--- src/rtl/sap1_pkg.sv ---
// Shared definitions for the SAP-1 controller-sequencer: opcodes, the
// 12-bit control word layout, the idle word, T-state indices and the
// run/halt mode encoding used by the ring counter.
package sap1_pkg;

  localparam logic [3:0] OP_LDA = 4'h0;
  localparam logic [3:0] OP_ADD = 4'h1;
  localparam logic [3:0] OP_SUB = 4'h2;
  localparam logic [3:0] OP_OUT = 4'hE;
  localparam logic [3:0] OP_HLT = 4'hF;

  // Field order matches the bus order Cp (MSB) ... Lo_n (LSB).
  typedef struct packed {
    logic cp;
    logic ep;
    logic lm_n;
    logic ce_n;
    logic li_n;
    logic ei_n;
    logic la_n;
    logic ea;
    logic su;
    logic eu;
    logic lb_n;
    logic lo_n;
  } con_t;

  localparam con_t CON_IDLE = con_t'(12'h3E3);

  localparam int unsigned T1_IDX = 0;
  localparam int unsigned T2_IDX = 1;
  localparam int unsigned T3_IDX = 2;
  localparam int unsigned T4_IDX = 3;
  localparam int unsigned T5_IDX = 4;
  localparam int unsigned T6_IDX = 5;

  typedef enum logic {
    MODE_RUN    = 1'b0,
    MODE_HALTED = 1'b1
  } mode_t;

endpackage

--- src/rtl/controller_sequencer_if.sv ---
// Bus between the controller-sequencer and the SAP-1 datapath: the IR
// opcode going in, the control word, halt flag and T-state debug coming out.
interface controller_sequencer_if #(
  parameter int OPCODE_WIDTH = 4,
  parameter int T_STATES     = 6
);
  logic [OPCODE_WIDTH-1:0] opcode;
  logic                    Cp;
  logic                    Ep;
  logic                    Lm_n;
  logic                    CE_n;
  logic                    Li_n;
  logic                    Ei_n;
  logic                    La_n;
  logic                    Ea;
  logic                    Su;
  logic                    Eu;
  logic                    Lb_n;
  logic                    Lo_n;
  logic                    HLT;
  logic [T_STATES-1:0]     t_state;

  modport master (
    input  opcode,
    output Cp, Ep, Lm_n, CE_n, Li_n, Ei_n, La_n, Ea, Su, Eu, Lb_n, Lo_n,
    output HLT, t_state
  );

  modport slave (
    output opcode,
    input  Cp, Ep, Lm_n, CE_n, Li_n, Ei_n, La_n, Ea, Su, Eu, Lb_n, Lo_n,
    input  HLT, t_state
  );
endinterface

--- src/rtl/controller_sequencer_ring_counter.sv ---
// One-hot T-state ring with a run/halted mode. Clears asynchronously to
// T1/run. A halt request freezes the ring and reports all-zero phases;
// an early-return request jumps straight back to T1.
module ring_counter
  import sap1_pkg::*;
#(
  parameter int T_STATES = 6
) (
  input  logic                i_clk,
  input  logic                i_rst_n,
  input  logic                i_halt,
  input  logic                i_early,
  output logic [T_STATES-1:0] o_ring,
  output logic                o_halted
);

  localparam logic [T_STATES-1:0] RING_T1 = {{(T_STATES-1){1'b0}}, 1'b1};

  logic [T_STATES-1:0] r_ring;
  mode_t               r_mode;

  // Phase/mode state: rotate each cycle, enter HALTED on request, stay there until clear.
  always_ff @(posedge i_clk or negedge i_rst_n) begin
    if (!i_rst_n) begin
      r_ring <= RING_T1;
      r_mode <= MODE_RUN;
    end else begin
      case (r_mode)
        MODE_RUN: begin
          if (i_halt) begin
            r_mode <= MODE_HALTED;
            r_ring <= r_ring;
          end else if (i_early) begin
            r_ring <= RING_T1;
          end else begin
            r_ring <= {r_ring[T_STATES-2:0], r_ring[T_STATES-1]};
          end
        end
        MODE_HALTED: begin
          r_mode <= MODE_HALTED;
          r_ring <= r_ring;
        end
        default: begin
          r_mode <= MODE_RUN;
          r_ring <= RING_T1;
        end
      endcase
    end
  end

  assign o_halted = (r_mode == MODE_HALTED);
  assign o_ring   = o_halted ? {T_STATES{1'b0}} : r_ring;

endmodule

--- src/rtl/controller_sequencer.sv ---
// SAP-1 controller-sequencer: decodes the current T-state and IR opcode
// into the 12-bit control word and stops the machine on HLT.
// Optional feature macro: SAP1_VARIABLE_CYCLE_EN skips idle trailing phases
// (LDA ends after T5, OUT/NOP after T4).
module controller_sequencer
  import sap1_pkg::*;
#(
  parameter int OPCODE_WIDTH = 4,
  parameter int T_STATES     = 6
) (
  input  logic                    CLK_n,
  input  logic                    CLR_n,
  controller_sequencer_if.master  bus
);

  logic [T_STATES-1:0]     w_ring;
  logic                    w_halted;
  logic                    w_halt_req;
  logic                    w_early;
  logic                    w_hlt;
  logic [OPCODE_WIDTH-1:0] w_opcode;
  con_t                    w_con;

  assign w_opcode = bus.opcode;

  ring_counter #(.T_STATES(T_STATES)) u_ring (
    .i_clk    (CLK_n),
    .i_rst_n  (CLR_n),
    .i_halt   (w_halt_req),
    .i_early  (w_early),
    .o_ring   (w_ring),
    .o_halted (w_halted)
  );

  // Control word decode from phase and opcode; idle while clear is asserted.
  always_comb begin
    w_con      = CON_IDLE;
    w_hlt      = 1'b0;
    w_halt_req = 1'b0;
    w_early    = 1'b0;
    if (!CLR_n) begin
      w_con = CON_IDLE;
    end else if (w_halted) begin
      w_hlt = 1'b1;
    end else if (w_ring[T1_IDX]) begin
      w_con.ep   = 1'b1;
      w_con.lm_n = 1'b0;
    end else if (w_ring[T2_IDX]) begin
      w_con.cp = 1'b1;
    end else if (w_ring[T3_IDX]) begin
      w_con.ce_n = 1'b0;
      w_con.li_n = 1'b0;
    end else if (w_ring[T4_IDX]) begin
      case (w_opcode)
        OP_LDA, OP_ADD, OP_SUB: begin
          w_con.ei_n = 1'b0;
          w_con.lm_n = 1'b0;
        end
        OP_OUT: begin
          w_con.ea   = 1'b1;
          w_con.lo_n = 1'b0;
`ifdef SAP1_VARIABLE_CYCLE_EN
          w_early = 1'b1;
`else
          w_early = 1'b0;
`endif
        end
        OP_HLT: begin
          w_hlt      = 1'b1;
          w_halt_req = 1'b1;
        end
        default: begin
`ifdef SAP1_VARIABLE_CYCLE_EN
          w_early = 1'b1;
`else
          w_early = 1'b0;
`endif
        end
      endcase
    end else if (w_ring[T5_IDX]) begin
      case (w_opcode)
        OP_LDA: begin
          w_con.ce_n = 1'b0;
          w_con.la_n = 1'b0;
`ifdef SAP1_VARIABLE_CYCLE_EN
          w_early = 1'b1;
`else
          w_early = 1'b0;
`endif
        end
        OP_ADD, OP_SUB: begin
          w_con.ce_n = 1'b0;
          w_con.lb_n = 1'b0;
        end
        default: w_con = CON_IDLE;
      endcase
    end else if (w_ring[T6_IDX]) begin
      case (w_opcode)
        OP_ADD: begin
          w_con.eu   = 1'b1;
          w_con.la_n = 1'b0;
        end
        OP_SUB: begin
          w_con.eu   = 1'b1;
          w_con.su   = 1'b1;
          w_con.la_n = 1'b0;
        end
        default: w_con = CON_IDLE;
      endcase
    end else begin
      w_con = CON_IDLE;
    end
  end

  assign bus.Cp      = w_con.cp;
  assign bus.Ep      = w_con.ep;
  assign bus.Lm_n    = w_con.lm_n;
  assign bus.CE_n    = w_con.ce_n;
  assign bus.Li_n    = w_con.li_n;
  assign bus.Ei_n    = w_con.ei_n;
  assign bus.La_n    = w_con.la_n;
  assign bus.Ea      = w_con.ea;
  assign bus.Su      = w_con.su;
  assign bus.Eu      = w_con.eu;
  assign bus.Lb_n    = w_con.lb_n;
  assign bus.Lo_n    = w_con.lo_n;
  assign bus.HLT     = w_hlt;
  assign bus.t_state = CLR_n ? w_ring : {T_STATES{1'b0}};

endmodule
--- src/flat_wrapper.sv ---
// flat-port wrapper written by rule: the top's interface ports become plain ports
module controller_sequencer_flat import sap1_pkg::*;
#(
  parameter int OPCODE_WIDTH = 4,
  parameter int T_STATES     = 6
)
  (CLK_n, CLR_n, bus_opcode, bus_Cp, bus_Ep, bus_Lm_n, bus_CE_n, bus_Li_n, bus_Ei_n, bus_La_n, bus_Ea, bus_Su, bus_Eu, bus_Lb_n, bus_Lo_n, bus_HLT, bus_t_state);
  controller_sequencer_if #(.OPCODE_WIDTH(OPCODE_WIDTH), .T_STATES(T_STATES)) bus_i ();
  input  logic CLK_n;
  input  logic CLR_n;
  input wire logic [$bits(bus_i.opcode)-1:0] bus_opcode;
  output wire logic [$bits(bus_i.Cp)-1:0] bus_Cp;
  output wire logic [$bits(bus_i.Ep)-1:0] bus_Ep;
  output wire logic [$bits(bus_i.Lm_n)-1:0] bus_Lm_n;
  output wire logic [$bits(bus_i.CE_n)-1:0] bus_CE_n;
  output wire logic [$bits(bus_i.Li_n)-1:0] bus_Li_n;
  output wire logic [$bits(bus_i.Ei_n)-1:0] bus_Ei_n;
  output wire logic [$bits(bus_i.La_n)-1:0] bus_La_n;
  output wire logic [$bits(bus_i.Ea)-1:0] bus_Ea;
  output wire logic [$bits(bus_i.Su)-1:0] bus_Su;
  output wire logic [$bits(bus_i.Eu)-1:0] bus_Eu;
  output wire logic [$bits(bus_i.Lb_n)-1:0] bus_Lb_n;
  output wire logic [$bits(bus_i.Lo_n)-1:0] bus_Lo_n;
  output wire logic [$bits(bus_i.HLT)-1:0] bus_HLT;
  output wire logic [$bits(bus_i.t_state)-1:0] bus_t_state;
  assign bus_i.opcode = bus_opcode;
  assign bus_Cp = bus_i.Cp;
  assign bus_Ep = bus_i.Ep;
  assign bus_Lm_n = bus_i.Lm_n;
  assign bus_CE_n = bus_i.CE_n;
  assign bus_Li_n = bus_i.Li_n;
  assign bus_Ei_n = bus_i.Ei_n;
  assign bus_La_n = bus_i.La_n;
  assign bus_Ea = bus_i.Ea;
  assign bus_Su = bus_i.Su;
  assign bus_Eu = bus_i.Eu;
  assign bus_Lb_n = bus_i.Lb_n;
  assign bus_Lo_n = bus_i.Lo_n;
  assign bus_HLT = bus_i.HLT;
  assign bus_t_state = bus_i.t_state;
  controller_sequencer #(.OPCODE_WIDTH(OPCODE_WIDTH), .T_STATES(T_STATES)) u_core (.CLK_n(CLK_n), .CLR_n(CLR_n), .bus(bus_i));
endmodule
--- config.mk ---
export PLATFORM = ihp-sg13g2
export DESIGN_NAME = controller_sequencer_flat
export DESIGN_NICKNAME = d
export VERILOG_FILES = /design/src/rtl/sap1_pkg.sv /design/src/rtl/controller_sequencer_if.sv /design/src/rtl/controller_sequencer_ring_counter.sv /design/src/rtl/controller_sequencer.sv /design/src/flat_wrapper.sv
export SDC_FILE = /design/constraint.sdc
export NUM_CORES = 1
export LEC_CHECK = 0
export BUFFER_PORTS_ARGS = -buffer_cell sg13g2_buf_2
export CAP_MARGIN = 20
export CORE_AREA = 18 18 81 84
export CTS_BUF_LIST = sg13g2_buf_16
export CTS_CLUSTER_DIAMETER = 80
export DETAILED_ROUTE_END_ITERATION = 8
export DIE_AREA = 0 0 99 102
export SKIP_LAST_GASP = 1
export SLEW_MARGIN = 20
export SYNTH_ARGS = -nofsm -noshare
export SYNTH_HDL_FRONTEND = slang
export SYNTH_SLANG_ARGS = --single-unit
--- constraint.sdc ---
create_clock -name CLK_n -period 1 [get_ports CLK_n]
set_input_delay 0 -clock CLK_n [delete_from_list [all_inputs] [get_ports CLK_n]]
set_output_delay 0 -clock CLK_n [all_outputs]
set_load 0.01 [all_outputs]
--- ihp-sg13g2_excerpts/config.mk ---
# Excerpt of ihp-sg13g2/config.mk
# A value set with ?= is a default, which the design's own settings replace.
export DONT_USE_CELLS += \
sg13g2_lgcp_1 \
sg13g2_sighold \
sg13g2_slgcp_1 \
sg13g2_dfrbp_2
export MIN_ROUTING_LAYER    ?= Metal2
export MAX_ROUTING_LAYER    ?= Metal5
--- ihp-sg13g2_excerpts/tech.lef ---
# Excerpt of ihp-sg13g2/lef/sg13g2_tech.lef
LAYER Metal1
  TYPE ROUTING ;
  DIRECTION HORIZONTAL ;
  PITCH 0.42 ;
  WIDTH 0.16 ;
END Metal1
LAYER Metal2
  TYPE ROUTING ;
  DIRECTION VERTICAL ;
  PITCH 0.48 ;
  WIDTH 0.20 ;
END Metal2
LAYER Metal3
  TYPE ROUTING ;
  DIRECTION HORIZONTAL ;
  PITCH 0.42 ;
  WIDTH 0.20 ;
END Metal3
LAYER Metal4
  TYPE ROUTING ;
  DIRECTION VERTICAL ;
  PITCH 0.48 ;
  WIDTH 0.20 ;
END Metal4
LAYER Metal5
  TYPE ROUTING ;
  DIRECTION HORIZONTAL ;
  PITCH 0.42 ;
  WIDTH 0.20 ;
END Metal5
# Excerpt of ihp-sg13g2/lef/sg13g2_stdcell.lef
SITE CoreSite
  CLASS CORE ;
  SIZE 0.48 BY 3.78 ;
END CoreSite
--- ihp-sg13g2_excerpts/setRC.tcl ---
# Excerpt of ihp-sg13g2/setRC.tcl
# Resistance in kohm and capacitance in pF, per um of wire. Final timing uses extracted values instead.
set_layer_rc -layer Metal2 -resistance 2.53519E-03 -capacitance 1.69121E-04
set_layer_rc -layer Metal3 -resistance 1.54329E-03 -capacitance 1.82832E-04
set_layer_rc -layer Metal4 -resistance 6.31424E-04 -capacitance 1.66454E-04
set_layer_rc -layer Metal5 -resistance 6.84051E-04 -capacitance 8.57431E-05
set_wire_rc -signal -resistance 2.07259E-03 -capacitance 1.73072E-04
set_wire_rc -clock -resistance 2.48603E-03 -capacitance 1.44812E-04
--- ihp-sg13g2_excerpts/cells.lib ---
/* Parts of the Liberty data used for synthesis and timing (excerpt, values as in the source). It
   holds, for a selection of cell families, the type with the most total area after synthesis of run
   1. Some cells of the worst setup path after layout of run 1 are included. Delay tables are given
   for some arcs of that path, cut to the rows and columns near its slews and loads. Everything else
   is left out. */
/* ihp-sg13g2/lib/sg13g2_stdcell_typ_1p20V_25C.lib */
library (sg13g2_stdcell_typ_1p20V_25C) {
  delay_model : table_lookup;
  capacitive_load_unit (1,pf);
  leakage_power_unit : "1pW";
  time_unit : "1ns";
  voltage_unit : "1V";
  nom_temperature : 25;
  nom_voltage : 1.2;
  operating_conditions (sg13g2_stdcell_typ_1p20V_25C) {
    process : 1;
    temperature : 25;
    voltage : 1.2;
  }
  lu_table_template (TIMING_DELAY_7x7ds1) {
    variable_1 : input_net_transition;
    variable_2 : total_output_net_capacitance;
  }
  cell (sg13g2_and2_1) {
    area : 9.072;
    cell_leakage_power : 137.61;
    pin (X) {
      direction : "output";
      function : "(A*B)";
      max_capacitance : 0.3;
    }
    pin (A) {
      direction : "input";
      capacitance : 0.00254256;
    }
    pin (B) {
      direction : "input";
      capacitance : 0.00253612;
    }
  }
  cell (sg13g2_and3_1) {
    area : 12.7008;
    pin (X) {
      direction : "output";
      function : "(A*B*C)";
      max_capacitance : 0.3;
      timing () {
        related_pin : "C";
        timing_sense : positive_unate;
        timing_type : combinational;
        cell_rise (TIMING_DELAY_7x7ds1) {
          index_1 ("0.0186, 0.0966");
          index_2 ("0.001, 0.0234");
          values ( \
            "0.102966, 0.178324", \
            "0.132, 0.208011" \
          );
        }
      }
    }
    pin (A) {
      direction : "input";
      capacitance : 0.00253572;
    }
    pin (B) {
      direction : "input";
      capacitance : 0.00251441;
    }
    pin (C) {
      direction : "input";
      capacitance : 0.00252248;
    }
  }
  cell (sg13g2_buf_2) {
    area : 9.072;
    pin (X) {
      direction : "output";
      function : "A";
      max_capacitance : 0.6;
      timing () {
        related_pin : "A";
        timing_sense : positive_unate;
        timing_type : combinational;
        cell_fall (TIMING_DELAY_7x7ds1) {
          index_1 ("0.0186, 0.0966");
          index_2 ("0.001, 0.0468");
          values ( \
            "0.0610477, 0.122568", \
            "0.0973287, 0.160149" \
          );
        }
      }
    }
    pin (A) {
      direction : "input";
      capacitance : 0.00261926;
    }
  }
  cell (sg13g2_dfrbpq_1) {
    area : 48.9888;
    cell_leakage_power : 510.516;
    pin (Q) {
      direction : "output";
      function : "IQ";
      max_capacitance : 0.3;
    }
    pin (CLK) {
      direction : "input";
      capacitance : 0.00276968;
    }
    pin (D) {
      direction : "input";
      capacitance : 0.00141962;
    }
    pin (RESET_B) {
      direction : "input";
      capacitance : 0.00508666;
    }
    ff (IQ,IQN) {
      clear : "RESET_B'";
      clocked_on : "CLK";
      next_state : "D";
    }
  }
  cell (sg13g2_dfrbpq_2) {
    area : 50.8032;
    pin (Q) {
      direction : "output";
      function : "IQ";
      max_capacitance : 0.6;
      timing () {
        related_pin : "CLK";
        timing_sense : non_unate;
        timing_type : rising_edge;
        cell_fall (TIMING_DELAY_7x7ds1) {
          index_1 ("0.0186, 0.0966");
          index_2 ("0.001, 0.0468, 0.078");
          values ( \
            "0.166796, 0.229169, 0.264228", \
            "0.204373, 0.266674, 0.301771" \
          );
        }
      }
    }
    pin (CLK) {
      direction : "input";
      capacitance : 0.00277906;
    }
    pin (D) {
      direction : "input";
      capacitance : 0.00142328;
    }
    pin (RESET_B) {
      direction : "input";
      capacitance : 0.00513072;
    }
    ff (IQ,IQN) {
      clear : "RESET_B'";
      clocked_on : "CLK";
      next_state : "D";
    }
  }
  cell (sg13g2_inv_1) {
    area : 5.4432;
    cell_leakage_power : 63.0032;
    pin (Y) {
      direction : "output";
      function : "!(A)";
      max_capacitance : 0.3;
    }
    pin (A) {
      direction : "input";
      capacitance : 0.00286745;
    }
  }
  cell (sg13g2_nand3_1) {
    area : 9.072;
    pin (Y) {
      direction : "output";
      function : "!(A*B*C)";
      max_capacitance : 0.3;
      timing () {
        related_pin : "A";
        timing_sense : negative_unate;
        timing_type : combinational;
        cell_fall (TIMING_DELAY_7x7ds1) {
          index_1 ("0.0186, 0.0966");
          index_2 ("0.001, 0.0234, 0.039");
          values ( \
            "0.0439296, 0.180243, 0.273306", \
            "0.0694206, 0.217081, 0.310674" \
          );
        }
      }
    }
    pin (A) {
      direction : "input";
      capacitance : 0.00287977;
    }
    pin (B) {
      direction : "input";
      capacitance : 0.00300949;
    }
    pin (C) {
      direction : "input";
      capacitance : 0.00297917;
    }
  }
  cell (sg13g2_nor2b_2) {
    area : 12.7008;
    pin (Y) {
      direction : "output";
      function : "!(A+!B_N)";
      max_capacitance : 0.6;
      timing () {
        related_pin : "A";
        timing_sense : negative_unate;
        timing_type : combinational;
        cell_rise (TIMING_DELAY_7x7ds1) {
          index_1 ("0.0186, 0.0966");
          index_2 ("0.001, 0.0468");
          values ( \
            "0.0307219, 0.166918", \
            "0.0513053, 0.202243" \
          );
        }
      }
    }
    pin (A) {
      direction : "input";
      capacitance : 0.00567165;
    }
    pin (B_N) {
      direction : "input";
      capacitance : 0.00268047;
    }
  }
  cell (sg13g2_or3_1) {
    area : 12.7008;
    pin (X) {
      direction : "output";
      function : "(A+B+C)";
      max_capacitance : 0.3;
      timing () {
        related_pin : "C";
        timing_sense : positive_unate;
        timing_type : combinational;
        cell_fall (TIMING_DELAY_7x7ds1) {
          index_1 ("0.0186, 0.0966, 0.174");
          index_2 ("0.001, 0.0234, 0.039");
          values ( \
            "0.11264, 0.18736, 0.225768", \
            "0.141305, 0.216676, 0.254781", \
            "0.164365, 0.241043, 0.27962" \
          );
        }
      }
    }
    pin (A) {
      direction : "input";
      capacitance : 0.00259423;
    }
    pin (B) {
      direction : "input";
      capacitance : 0.00252763;
    }
    pin (C) {
      direction : "input";
      capacitance : 0.00240308;
    }
  }
}
The excerpt's cells in the synthesized netlist of run 1
{ "synth_cell_usage": {"columns": ["lib_cell", "n", "total_area_um2"], "rows": [
  ["dfrbpq_1", 7, 342.9],
  ["and2_1", 6, 54.4],
  ["inv_1", 8, 43.5],
  ["or3_1", 2, 25.4],
  ["nand3_1", 2, 18.1],
  ["and3_1", 1, 12.7],
  ["nor2b_2", 1, 12.7],
  ["types not in the excerpt (17)", 39, 379.1],
  ["all cells", 66, 889.0]
]} }

Worst setup path after layout of run 1, arc by arc
Loads are pin plus wire capacitance. Wire resistance can move a delay away from a plain table lookup.
{ "layout_path_start": {"path_type": "reg2out", "launch_clock_arrival_ns": 0.1178} }
{ "layout_arcs": {"columns": ["lib_cell", "arc", "edges", "wire_delay_in_ns", "input_slew_ns", "fanout", "output_load_pF", "arc_delay_ns"], "rows": [
  ["dfrbpq_2", "CLK to Q", "rise to fall", 0.0000, 0.0188, 5, 0.0235, 0.1975],
  ["nor2b_2", "A to Y", "fall to rise", 0.0003, 0.0486, 2, 0.0062, 0.0546],
  ["and3_1", "C to X", "rise to rise", 0.0000, 0.0475, 3, 0.0130, 0.1540],
  ["nand3_1", "A to Y", "rise to fall", 0.0001, 0.0694, 1, 0.0052, 0.0873],
  ["buf_4", "A to X", "fall to fall", 0.0000, 0.0725, 4, 0.0213, 0.1023],
  ["or3_1", "C to X", "fall to fall", 0.0005, 0.0317, 1, 0.0046, 0.1296],
  ["buf_2", "A to X", "fall to fall", 0.0000, 0.0383, 1, 0.0147, 0.0886]
]} }
{ "layout_path_end": {"arrival_time_ns": 0.9330, "required_time_ns": 1.0000, "path_slack_ns": 0.0670} }

==> flow_metrics.env, run 1 <==
export IMPL_syn_num_nets=72
export IMPL_final_instance_count_excl_fill=99
export IMPL_status="finished clean"
export IMPL_dr_wl_metal4_um=24
export IMPL_diodes=0
export IMPL_yosysWarnings=1
export IMPL_pwr_density_cell_nw_per_um2=1292
export IMPL_drt_total_wl_um=2266
export IMPL_clk_path_buf_depth=2
export IMPL_fillers=278
export IMPL_slew_violations=0
export IMPL_drtAntennaViolNets=0
export IMPL_cts_tree="done"
export IMPL_avgRoutedWirePerCell_um=22.89
export IMPL_drt_initial_drc_count=30
export IMPL_insertion_delay_ns=0.12
export IMPL_rsz0062_at_grt="no"
export IMPL_dr_total_vias=534
export IMPL_critPathTopFamily="simple AND/OR/NAND/NOR gates"
export IMPL_ioPinCount=25
export IMPL_yosysSeqAreaShare_pct=38.57
export IMPL_max_stage_delay_ns=0.20
export IMPL_drv_fanout=0
export IMPL_required_ns=1.00
export IMPL_viasPerCell=5.394
export IMPL_tightestPinTransition_ns=0.1904
export IMPL_start_util_pct=22.17
export IMPL_cp_data_arrival_time_ns=0.93
export IMPL_clk_pin_slew_ns=0.02
export IMPL_worst_path_buf_inv=2
export IMPL_drive_above_1_share_pct=33.33
export IMPL_dieArea_um2=10100
export IMPL_ys_top_cells_by_area="dfrbpq_1, and2_1, inv_1"
export IMPL_rows=17
export IMPL_postPlaceCellArea_um2=1129
export IMPL_path_cells="nor2b_2 -> and3_1 -> nand3_1 -> buf_4 -> or3_1 -> buf_2"
export IMPL_htree_levels=1
export IMPL_synth_cells=66
export IMPL_postLayoutCellArea_um2=1301
export IMPL_post_route_drc_count=0
export IMPL_critical_path_class="flop to output pin"
export IMPL_dieWidth_um=99
export IMPL_r2r_slack_ns=0.09
export IMPL_areaGrowthSynthToFinish_pct=46.33
export IMPL_max_freq_mhz=1072
export IMPL_synth_top_area_cell="dfrbpq_1"
export IMPL_r2r_cells=5
export IMPL_critPathCaptureType="output pin"
export IMPL_cts_hold_buf=0
export IMPL_track_usage_pct=3.244
export IMPL_drtPass1Iterations=4
export IMPL_synth_top_area_share_pct=38.57
export IMPL_grt_max_degree=8
export IMPL_ys_ff_latch=7
export IMPL_finalSetupViolCount=0
export IMPL_worst_path_max_fanout=5
export IMPL_gp_congestion=0.4540
export IMPL_crit_cells=6
export IMPL_hold_viol_final=0
export IMPL_finalClockSkew_ns=0.0006385
export IMPL_wl_metal3_um=964
export IMPL_ys_top_cells_by_count="inv_1, dfrbpq_1, and2_1, nand2_1"
export IMPL_cts_buffers=3
export IMPL_grt_pass1_wl_um=3542
export IMPL_placement_io_buffers=24
export IMPL_clock_sinks=7
export IMPL_cp_start_kind="flop"
export IMPL_grt_pass1_vias=531
export IMPL_dp_cells=93
export IMPL_synth_most_common_cell="inv_1"
export IMPL_synth_cell_types=24
export IMPL_hpwlAfterDp_um=1813
export IMPL_min_path_type="input pin to async pin"
export IMPL_nets=106
export IMPL_setup_tns_final_ns=0
export IMPL_nWellTaps=0
export IMPL_synth_flop_cell="dfrbpq_1"
export IMPL_antenna_found_initial=0
export IMPL_core_area_um2=4010
export IMPL_overflow=0
export IMPL_multi_input_area_um2=495.3
export IMPL_die_h_um=102
export IMPL_slew_headroom_pct=92.40
export IMPL_wl_metal2_um=1277
export IMPL_register_area_um2=344.7
export IMPL_netlist_area_um2=889.1
export IMPL_cp_slowest_cell="dfrbpq_2"
export IMPL_post_route_min_period_ns=0.9330
export IMPL_p_leak_nw=175.5
export IMPL_peakVddDrop_uv=7960
export IMPL_root_buffer="buf_16"
export IMPL_timing_final_crit_share_pct=93.30
export IMPL_max_cap_violations=0
export IMPL_avgSynthCellArea_um2=13.47
export IMPL_reg2reg_from="u_core.u_ring.r_ring[0]"
export IMPL_r2r_end="u_core.u_ring.r_ring[0]"
power by group:
group	switching [mW]	internal, mW
registers	0.0686	0.558
clock network	0.109	0.438
logic	0.276	0.231
metrics by stage:
step                hold WS, ns  util (%)  worst slack [ns]  total power, mW
finish                   0.1033     32.44           0.06697            1.681
global route             0.1077     32.44          0.004569            1.774
CTS                      0.1011     31.67           0.03342            1.685
detailed placement       0.2249     28.14           0.08780            1.127
global placement         0.2296     28.14            0.1504            1.115
floorplan               0.07254         -            0.1582           0.9275
area by class of cell:
type | instances | area share [%]
flip-flops and latches | 7 | 26.50
clock buffers | 3 | 10.46
multi-input cells | 49 | 38.08
clock inverters | 1 | 0.4184
repair buffers | 31 | 21.20
inverters | 8 | 3.347
routing by layer:
| metal | global-route usage, % | up-vias | part of all wire [%] |
|---|---|---|---|
| Metal1 | - | 288 | - |
| Metal5 | 0 | - | 0 |
| Metal2 | 8.980 | 242 | 56 |
| Metal3 | 4.459 | 4 | 43 |
| Metal4 | 0 | 0 | 1.1 |
worst max path at each step:
stage / startpoint / endpoint / slack, ns
floorplan: u_core.u_ring.r_ring[2] / u_core.u_ring.r_ring[5] / 0.16
global placement: u_core.u_ring.r_ring[0] / u_core.u_ring.r_ring[5] / 0.15
detailed placement: u_core.u_ring.r_ring[0] / u_core.u_ring.r_ring[5] / 0.09
CTS: u_core.u_ring.o_halted / bus_Lb_n / 0.03
global route: u_core.u_ring.o_halted / bus_Eu / 0.005
finish: u_core.u_ring.o_halted / bus_Lb_n / 0.07
kinds of logic after synthesis:
kind of cell / count (synthesis) / share of synthesized area [%]
multiplexers: 1 / 2.041
buffers and inverters: 10 / 6.531
XOR/XNOR: 1 / 1.633
AO/OA/AOI/OAI: 11 / 13.05
AND/OR/NAND/NOR: 36 / 38.17
flip-flops: 7 / 38.57
cell usage in the layout (no fill, tap or decap), drive strengths merged, types with 2 or more instances in the layout:
master,Yosys,layout
buf,2,34
a21oi,3,3
o21ai,4,4
dfrbpq,7,7
a21o,2,2
nor2b,3,3
inv,8,9
nand3,2,2
nand2,6,6
nor2,4,4
or3,2,2
nor3,5,5
and2,6,6
nand2b,4,4
a22oi,2,2
state kept, by name, indices dropped and copies added, names as in the netlist:
signal,cells
u_core.u_ring.o_halted,1
u_core.u_ring.r_ring,6
timing repair:
action | 4_1_cts | 5_1_grt
endpoints found under the hold margin | 0 | 0
gates resized for setup | 0 | 2
setup endpoints to repair | 0 | 4
setup buffers | 0 | 2
(Power assumes the default switching activity.)
==> run 2, diff against run 1 <==
CELL_PAD_IN_SITES_DETAIL_PLACEMENT = 0   (was unset)
CELL_PAD_IN_SITES_GLOBAL_PLACEMENT = 1   (was unset)
PLACE_DENSITY_LB_ADDON = 0.1   (was unset)
SETUP_SLACK_MARGIN = 0.15   (was unset)
==> run 2 against run 1 <==
Largest power group is now combinational cells. Critical path type unchanged. Sequential share of layout area is 2.2 points lower. Global-route usage rose by 0.40 points. Clock skew barely moved. Flip-flop and latch count unchanged. Critical endpoint unchanged. Sequential power is 1% lower.
==> flow_metrics.env, run 2 (synthesized netlist as in run 1, its figures left out) <==
export IMPL_status="finished clean"
export IMPL_path_cells="inv_2 -> and3_1 -> nand3_1 -> buf_4 -> or3_1 -> buf_2"
export IMPL_max_freq_mhz=1139
export IMPL_cts_hold_buf=0
export IMPL_cp_start_kind="flop"
export IMPL_post_route_drc_count=0
export IMPL_power_net_switching_mw=0.4970
export IMPL_dr_total_vias=580
export IMPL_max_cap_violations=0
export IMPL_critPathTopFamily="simple AND/OR/NAND/NOR gates"
export IMPL_grt_pass1_vias=641
export IMPL_cts_buffers=3
export IMPL_grt_pass1_wl_um=3952
export IMPL_tightestPinTransition_ns=0.1679
export IMPL_htree_levels=1
export IMPL_dieArea_um2=10100
export IMPL_root_buffer="buf_16"
export IMPL_largest_reg_flops=6
export IMPL_antenna_found_initial=0
export IMPL_timing_final_crit_share_pct=87.82
export IMPL_grt_max_degree=9
export IMPL_core_area_um2=4010
export IMPL_slew_headroom_pct=93.30
export IMPL_pwr_share_clk_pct=30.5
export IMPL_top_register="u_core.u_ring.r_ring"
export IMPL_nWellTaps=0
export IMPL_clock_sinks=7
export IMPL_final_common_cell="buf_2"
export IMPL_drtPass1Iterations=4
export IMPL_ioPinCount=25
export IMPL_required_ns=1.00
export IMPL_pwr_density_cell_nw_per_um2=1254
export IMPL_drtAntennaViolNets=0
export IMPL_overflow=0
export IMPL_worst_path_buf_inv=3
export IMPL_track_usage_pct=3.640
export IMPL_post_route_min_period_ns=0.8782
export IMPL_p_comb_share_pct=35.0
export IMPL_diodes=0
export IMPL_drt_total_wl_um=2486
export IMPL_cp_slowest_cell="dfrbpq_2"
export IMPL_gp_congestion=0.4562
export IMPL_min_path_type="input pin to async pin"
export IMPL_drt_initial_drc_count=52
export IMPL_insertion_delay_ns=0.12
export IMPL_areaGrowthSynthToFinish_pct=61.22
export IMPL_die_h_um=102
export IMPL_critical_path_class="flop to output pin"
export IMPL_clk_path_buf_depth=2
export IMPL_drive_above_1_share_pct=41.07
export IMPL_rows=17
export IMPL_hold_viol_final=0
export IMPL_wl_metal2_um=1304
export IMPL_worst_path_max_fanout=4
export IMPL_layout_common_cells="buf_2, buf_1, inv_1"
export IMPL_final_instance_count_excl_fill=112
export IMPL_nets=119
export IMPL_dr_wl_metal4_um=16
export IMPL_viasPerCell=5.179
export IMPL_wl_metal3_um=1165
export IMPL_p_leak_nw=166.4
export IMPL_critPathCaptureType="output pin"
export IMPL_p_sw_share_pct=27.64
export IMPL_drv_fanout=0
export IMPL_clk_pin_slew_ns=0.02
export IMPL_rsz0062_at_grt="yes"
export IMPL_peakVddDrop_uv=12920
export IMPL_slew_violations=0
export IMPL_seq_power_share_pct=34.5
export IMPL_avgRoutedWirePerCell_um=22.20
export IMPL_max_stage_delay_ns=0.19
export IMPL_cp_data_arrival_time_ns=0.88
export IMPL_setup_tns_final_ns=0
export IMPL_dp_cells=95
export IMPL_placement_io_buffers=24
export IMPL_dieWidth_um=99
export IMPL_finalSetupViolCount=0
export IMPL_finalClockSkew_ns=0.0002748
export IMPL_start_util_pct=22.17
export IMPL_cts_tree="done"
export IMPL_p_int_mw=1.301
export IMPL_hpwlAfterDp_um=1932
[run 2: changes by cell type in the layout (fill, tap and decap cells not counted)]
cell and delta:
and2_1 -1, and2_2 +1, buf_1 +10, buf_2 +3, dfrbpq_1 -2, dfrbpq_2 +2, inv_1 -3, inv_2 +3
nand2_1 -1, nand2_2 +1, nor2_1 -1, nor2_2 +1, nor3_1 -2, nor3_2 +2
[run 2: timing repair]
action	CTS	global route
resized for setup	7	8
pin swaps	7	8
setup buffers	7	6
setup endpoints to repair	10	16
[run 2: worst paths after layout]
kind	slack (ns)	from	cells after the start	end
min in group CLK_n	0.24	CLR_n	5	u_core.u_ring.r_ring[0]
min	0.08	CLR_n	1	u_core.u_ring.r_ring[0]
min reg2reg	0.32	u_core.u_ring.r_ring[1]	2	u_core.u_ring.r_ring[2]
max in group asynchronous	0.58	CLR_n	3	u_core.u_ring.r_ring[4]
max	0.12	u_core.u_ring.r_ring[1]	6	bus_Lb_n
max reg2reg	0.13	u_core.u_ring.r_ring[0]	5	u_core.u_ring.r_ring[4]
[run 2: metrics by stage]
step	worst slack, ns	hold WS [ns]	total power, mW	utilization [%]	area [um2]
2_1_floorplan	0.1582	0.07254	0.9275	-	889.1
3_3_place_gp	0.1442	0.2056	1.148	28.51	1143
3_5_place_dp	0.08973	0.2043	1.143	28.51	1143
4_1_cts	0.1099	0.07884	1.763	34.07	1366
5_1_grt	0.03370	0.08560	1.920	35.75	1433
6_report	0.1218	0.07765	1.798	35.75	1433
[run 2: final cells by class]
cell class,instances,area (um2)
clock buffers,3,136.1
clock inverters,1,5.443
fillers,282,2576
inverters,8,48.99
multi-input cells,49,518.9
flip-flops and latches,7,348.4
repair buffers,44,375.6
[run 2: metal layers]
layer / global-route usage (%) / up-vias / part of all wire (%)
Metal3: 5.686 / 4 / 47
Metal1: - / 318 / -
Metal2: 9.215 / 258 / 52
Metal4: 0 / 0 / 0.64
Metal5: 0 / - / 0
[run 2: worst register-to-register path: stages (launching register included)]
cell	delay [ns]
dfrbpq_2	0.19
nand3_1	0.11
nor3_2	0.19
buf_1	0.11
a21o_1	0.10
a22oi_1	0.05
[run 2: power groups by stage]
stage	Sequential (mW)	Combinational, mW	Clock, mW
3_3_place_gp	0.610	0.539	0
6_report	0.620	0.629	0.549
4_1_cts	0.621	0.584	0.558
3_5_place_dp	0.614	0.529	0
2_1_floorplan	0.618	0.310	0
5_1_grt	0.632	0.718	0.570
==> run 3, diff against run 2 <==
BUFFER_PORTS_ARGS = unset   (was -buffer_cell sg13g2_buf_2)
CTS_BUF_LIST = unset   (was sg13g2_buf_16)
DONT_BUFFER_PORTS = 1   (was unset)
REMOVE_ABC_BUFFERS = 1   (was unset)
==> run 3 against run 2 <==
Power down 27%. Global-route usage down 0.30 points. Critical path depth unchanged. Worst setup slack worse by 0.046 ns. Critical path type unchanged. Clock-buffer cell count unchanged. Critical endpoint is now bus_Su. Routed wire length up 0.60%. Die area unchanged. Via count down 10%. Cell count down 20%.
==> flow_metrics.env, run 3 (synthesized netlist as in run 1, its figures left out) <==
export IMPL_multi_input_area_um2=544.3
export IMPL_critPathCaptureType="output pin"
export IMPL_gp_congestion=0.4521
export IMPL_final_instance_count_excl_fill=90
export IMPL_post_route_min_period_ns=0.9239
export IMPL_overflow=0
export IMPL_max_stage_delay_ns=0.19
export IMPL_grt_pass1_vias=519
export IMPL_largest_reg_flops=6
export IMPL_worst_path_max_fanout=4
export IMPL_p_leak_nw=178.7
export IMPL_setup_tns_final_ns=0
export IMPL_cp_slowest_cell="dfrbpq_1"
export IMPL_clk_pin_slew_ns=0.06
export IMPL_viasPerCell=5.778
export IMPL_core_area_um2=4010
export IMPL_drt_total_wl_um=2501
export IMPL_top_register="u_core.u_ring.r_ring"
export IMPL_grt_pass1_wl_um=3578
export IMPL_track_usage_pct=3.338
export IMPL_slew_violations=0
export IMPL_status="finished clean"
export IMPL_post_route_drc_count=0
export IMPL_max_cap_violations=0
export IMPL_areaGrowthSynthToFinish_pct=32.04
export IMPL_placement_io_buffers=0
export IMPL_rows=17
export IMPL_hold_viol_final=0
export IMPL_nets=97
export IMPL_register_area_um2=348.4
export IMPL_dp_cells=74
export IMPL_min_path_type="input pin to flop"
export IMPL_hpwlAfterDp_um=1837
export IMPL_start_util_pct=22.17
export IMPL_drive_above_1_share_pct=33.33
export IMPL_crit_top_cell="buf_2"
export IMPL_final_core_util_pct=29.28
export IMPL_max_freq_mhz=1082
export IMPL_tightestPinTransition_ns=0.2511
export IMPL_ioPinCount=25
export IMPL_cts_tree="done"
export IMPL_insertion_delay_ns=0.16
export IMPL_avgRoutedWirePerCell_um=27.79
export IMPL_root_buffer="buf_2"
export IMPL_drtAntennaViolNets=0
export IMPL_holdPathStages=2
export IMPL_clk_path_buf_depth=2
export IMPL_drv_fanout=0
export IMPL_total_power_mw=1.318
export IMPL_finalHoldWorstSlack_ns=0.02442
export IMPL_final_common_cell="buf_1"
export IMPL_drt_initial_drc_count=42
export IMPL_antenna_found_initial=0
export IMPL_grt_max_degree=9
export IMPL_path_cells="buf_2 -> and3_1 -> nand3_1 -> buf_4 -> nor3_2 -> buf_2"
export IMPL_nWellTaps=0
export IMPL_pwr_density_cell_nw_per_um2=1123
export IMPL_diodes=0
export IMPL_finalClockSkew_ns=0.01069
export IMPL_cp_data_arrival_time_ns=0.92
export IMPL_peakVddDrop_uv=5323
export IMPL_finalSetupViolCount=0
export IMPL_cp_start_kind="flop"
export IMPL_dieArea_um2=10100
export IMPL_r2r_cells=5
export IMPL_timing_final_crit_share_pct=92.39
export IMPL_clock_sinks=7
export IMPL_rsz0062_at_grt="yes"
export IMPL_critical_path_class="flop to output pin"
export IMPL_dr_total_vias=520
export IMPL_dieWidth_um=99
export IMPL_fillers=294
export IMPL_required_ns=1.00
export IMPL_cts_buffers=3
export IMPL_slew_headroom_pct=89.99
export IMPL_die_h_um=102
export IMPL_drtPass1Iterations=4
export IMPL_layout_common_cells="buf_1, buf_2, inv_1"
export IMPL_htree_levels=1
[run 3: stage by stage]
step,worst slack (ns),instance area (um2)
after global routing,0.008660,1174
after floorplan,0.1412,874.5
final,0.07613,1174
after detailed placement,0.1088,950.7
after CTS,0.05545,1096
after global placement,0.1274,950.7
[run 3: timing repair]
item	4_1_cts	5_1_grt
setup buffers	6	5
resized for setup	7	13
pin swaps	4	10
endpoints found under the setup margin	13	17
endpoints found under the hold margin	8	0
hold buffers	1	0
cloned	0	0
[run 3: worst max-delay path: cells and delay by family (launching register included)]
| family | cells | cell delay (ns) |
|---|---|---|
| buf+inv | 3 | 0.28 |
| simple gates | 3 | 0.29 |
| flops | 1 | 0.19 |
[run 3: area by class of cell]
class,count,area share (%)
Clock buffer,3,2.318
Clock inverter,1,0.4637
Inverter,8,3.864
Multi-Input combinational cell,49,46.37
Sequential cell,7,29.68
Timing Repair Buffer,22,17.31
[run 3: final timing paths]
check | start | to | slack [ns]
worst max-delay path | u_core.u_ring.r_ring[0] | bus_Su | 0.08
worst min-delay path | CLR_n | u_core.u_ring.r_ring[4] | 0.02
worst max register to register | u_core.u_ring.r_ring[1] | u_core.u_ring.r_ring[5] | 0.10
worst min register to register | u_core.u_ring.r_ring[4] | u_core.u_ring.r_ring[5] | 0.33
max in group asynchronous | CLR_n | u_core.u_ring.r_ring[5] | 0.45
min in group asynchronous | CLR_n | u_core.u_ring.r_ring[3] | 0.52
[run 3: routing by layer]
layer   global-route usage, %  routed length, um  vias up
Metal1                      -                  -      272
Metal5                      0                  0        -
Metal3                  5.091                963        2
Metal2                  8.604               1533      246
Metal4                      0                  5        0
[run 3: power by group]
group	switching [mW]	total (mW)	internal, mW
logic	0.321	0.562	0.242
clock network	0.0736	0.136	0.0625
registers	0.0591	0.619	0.560
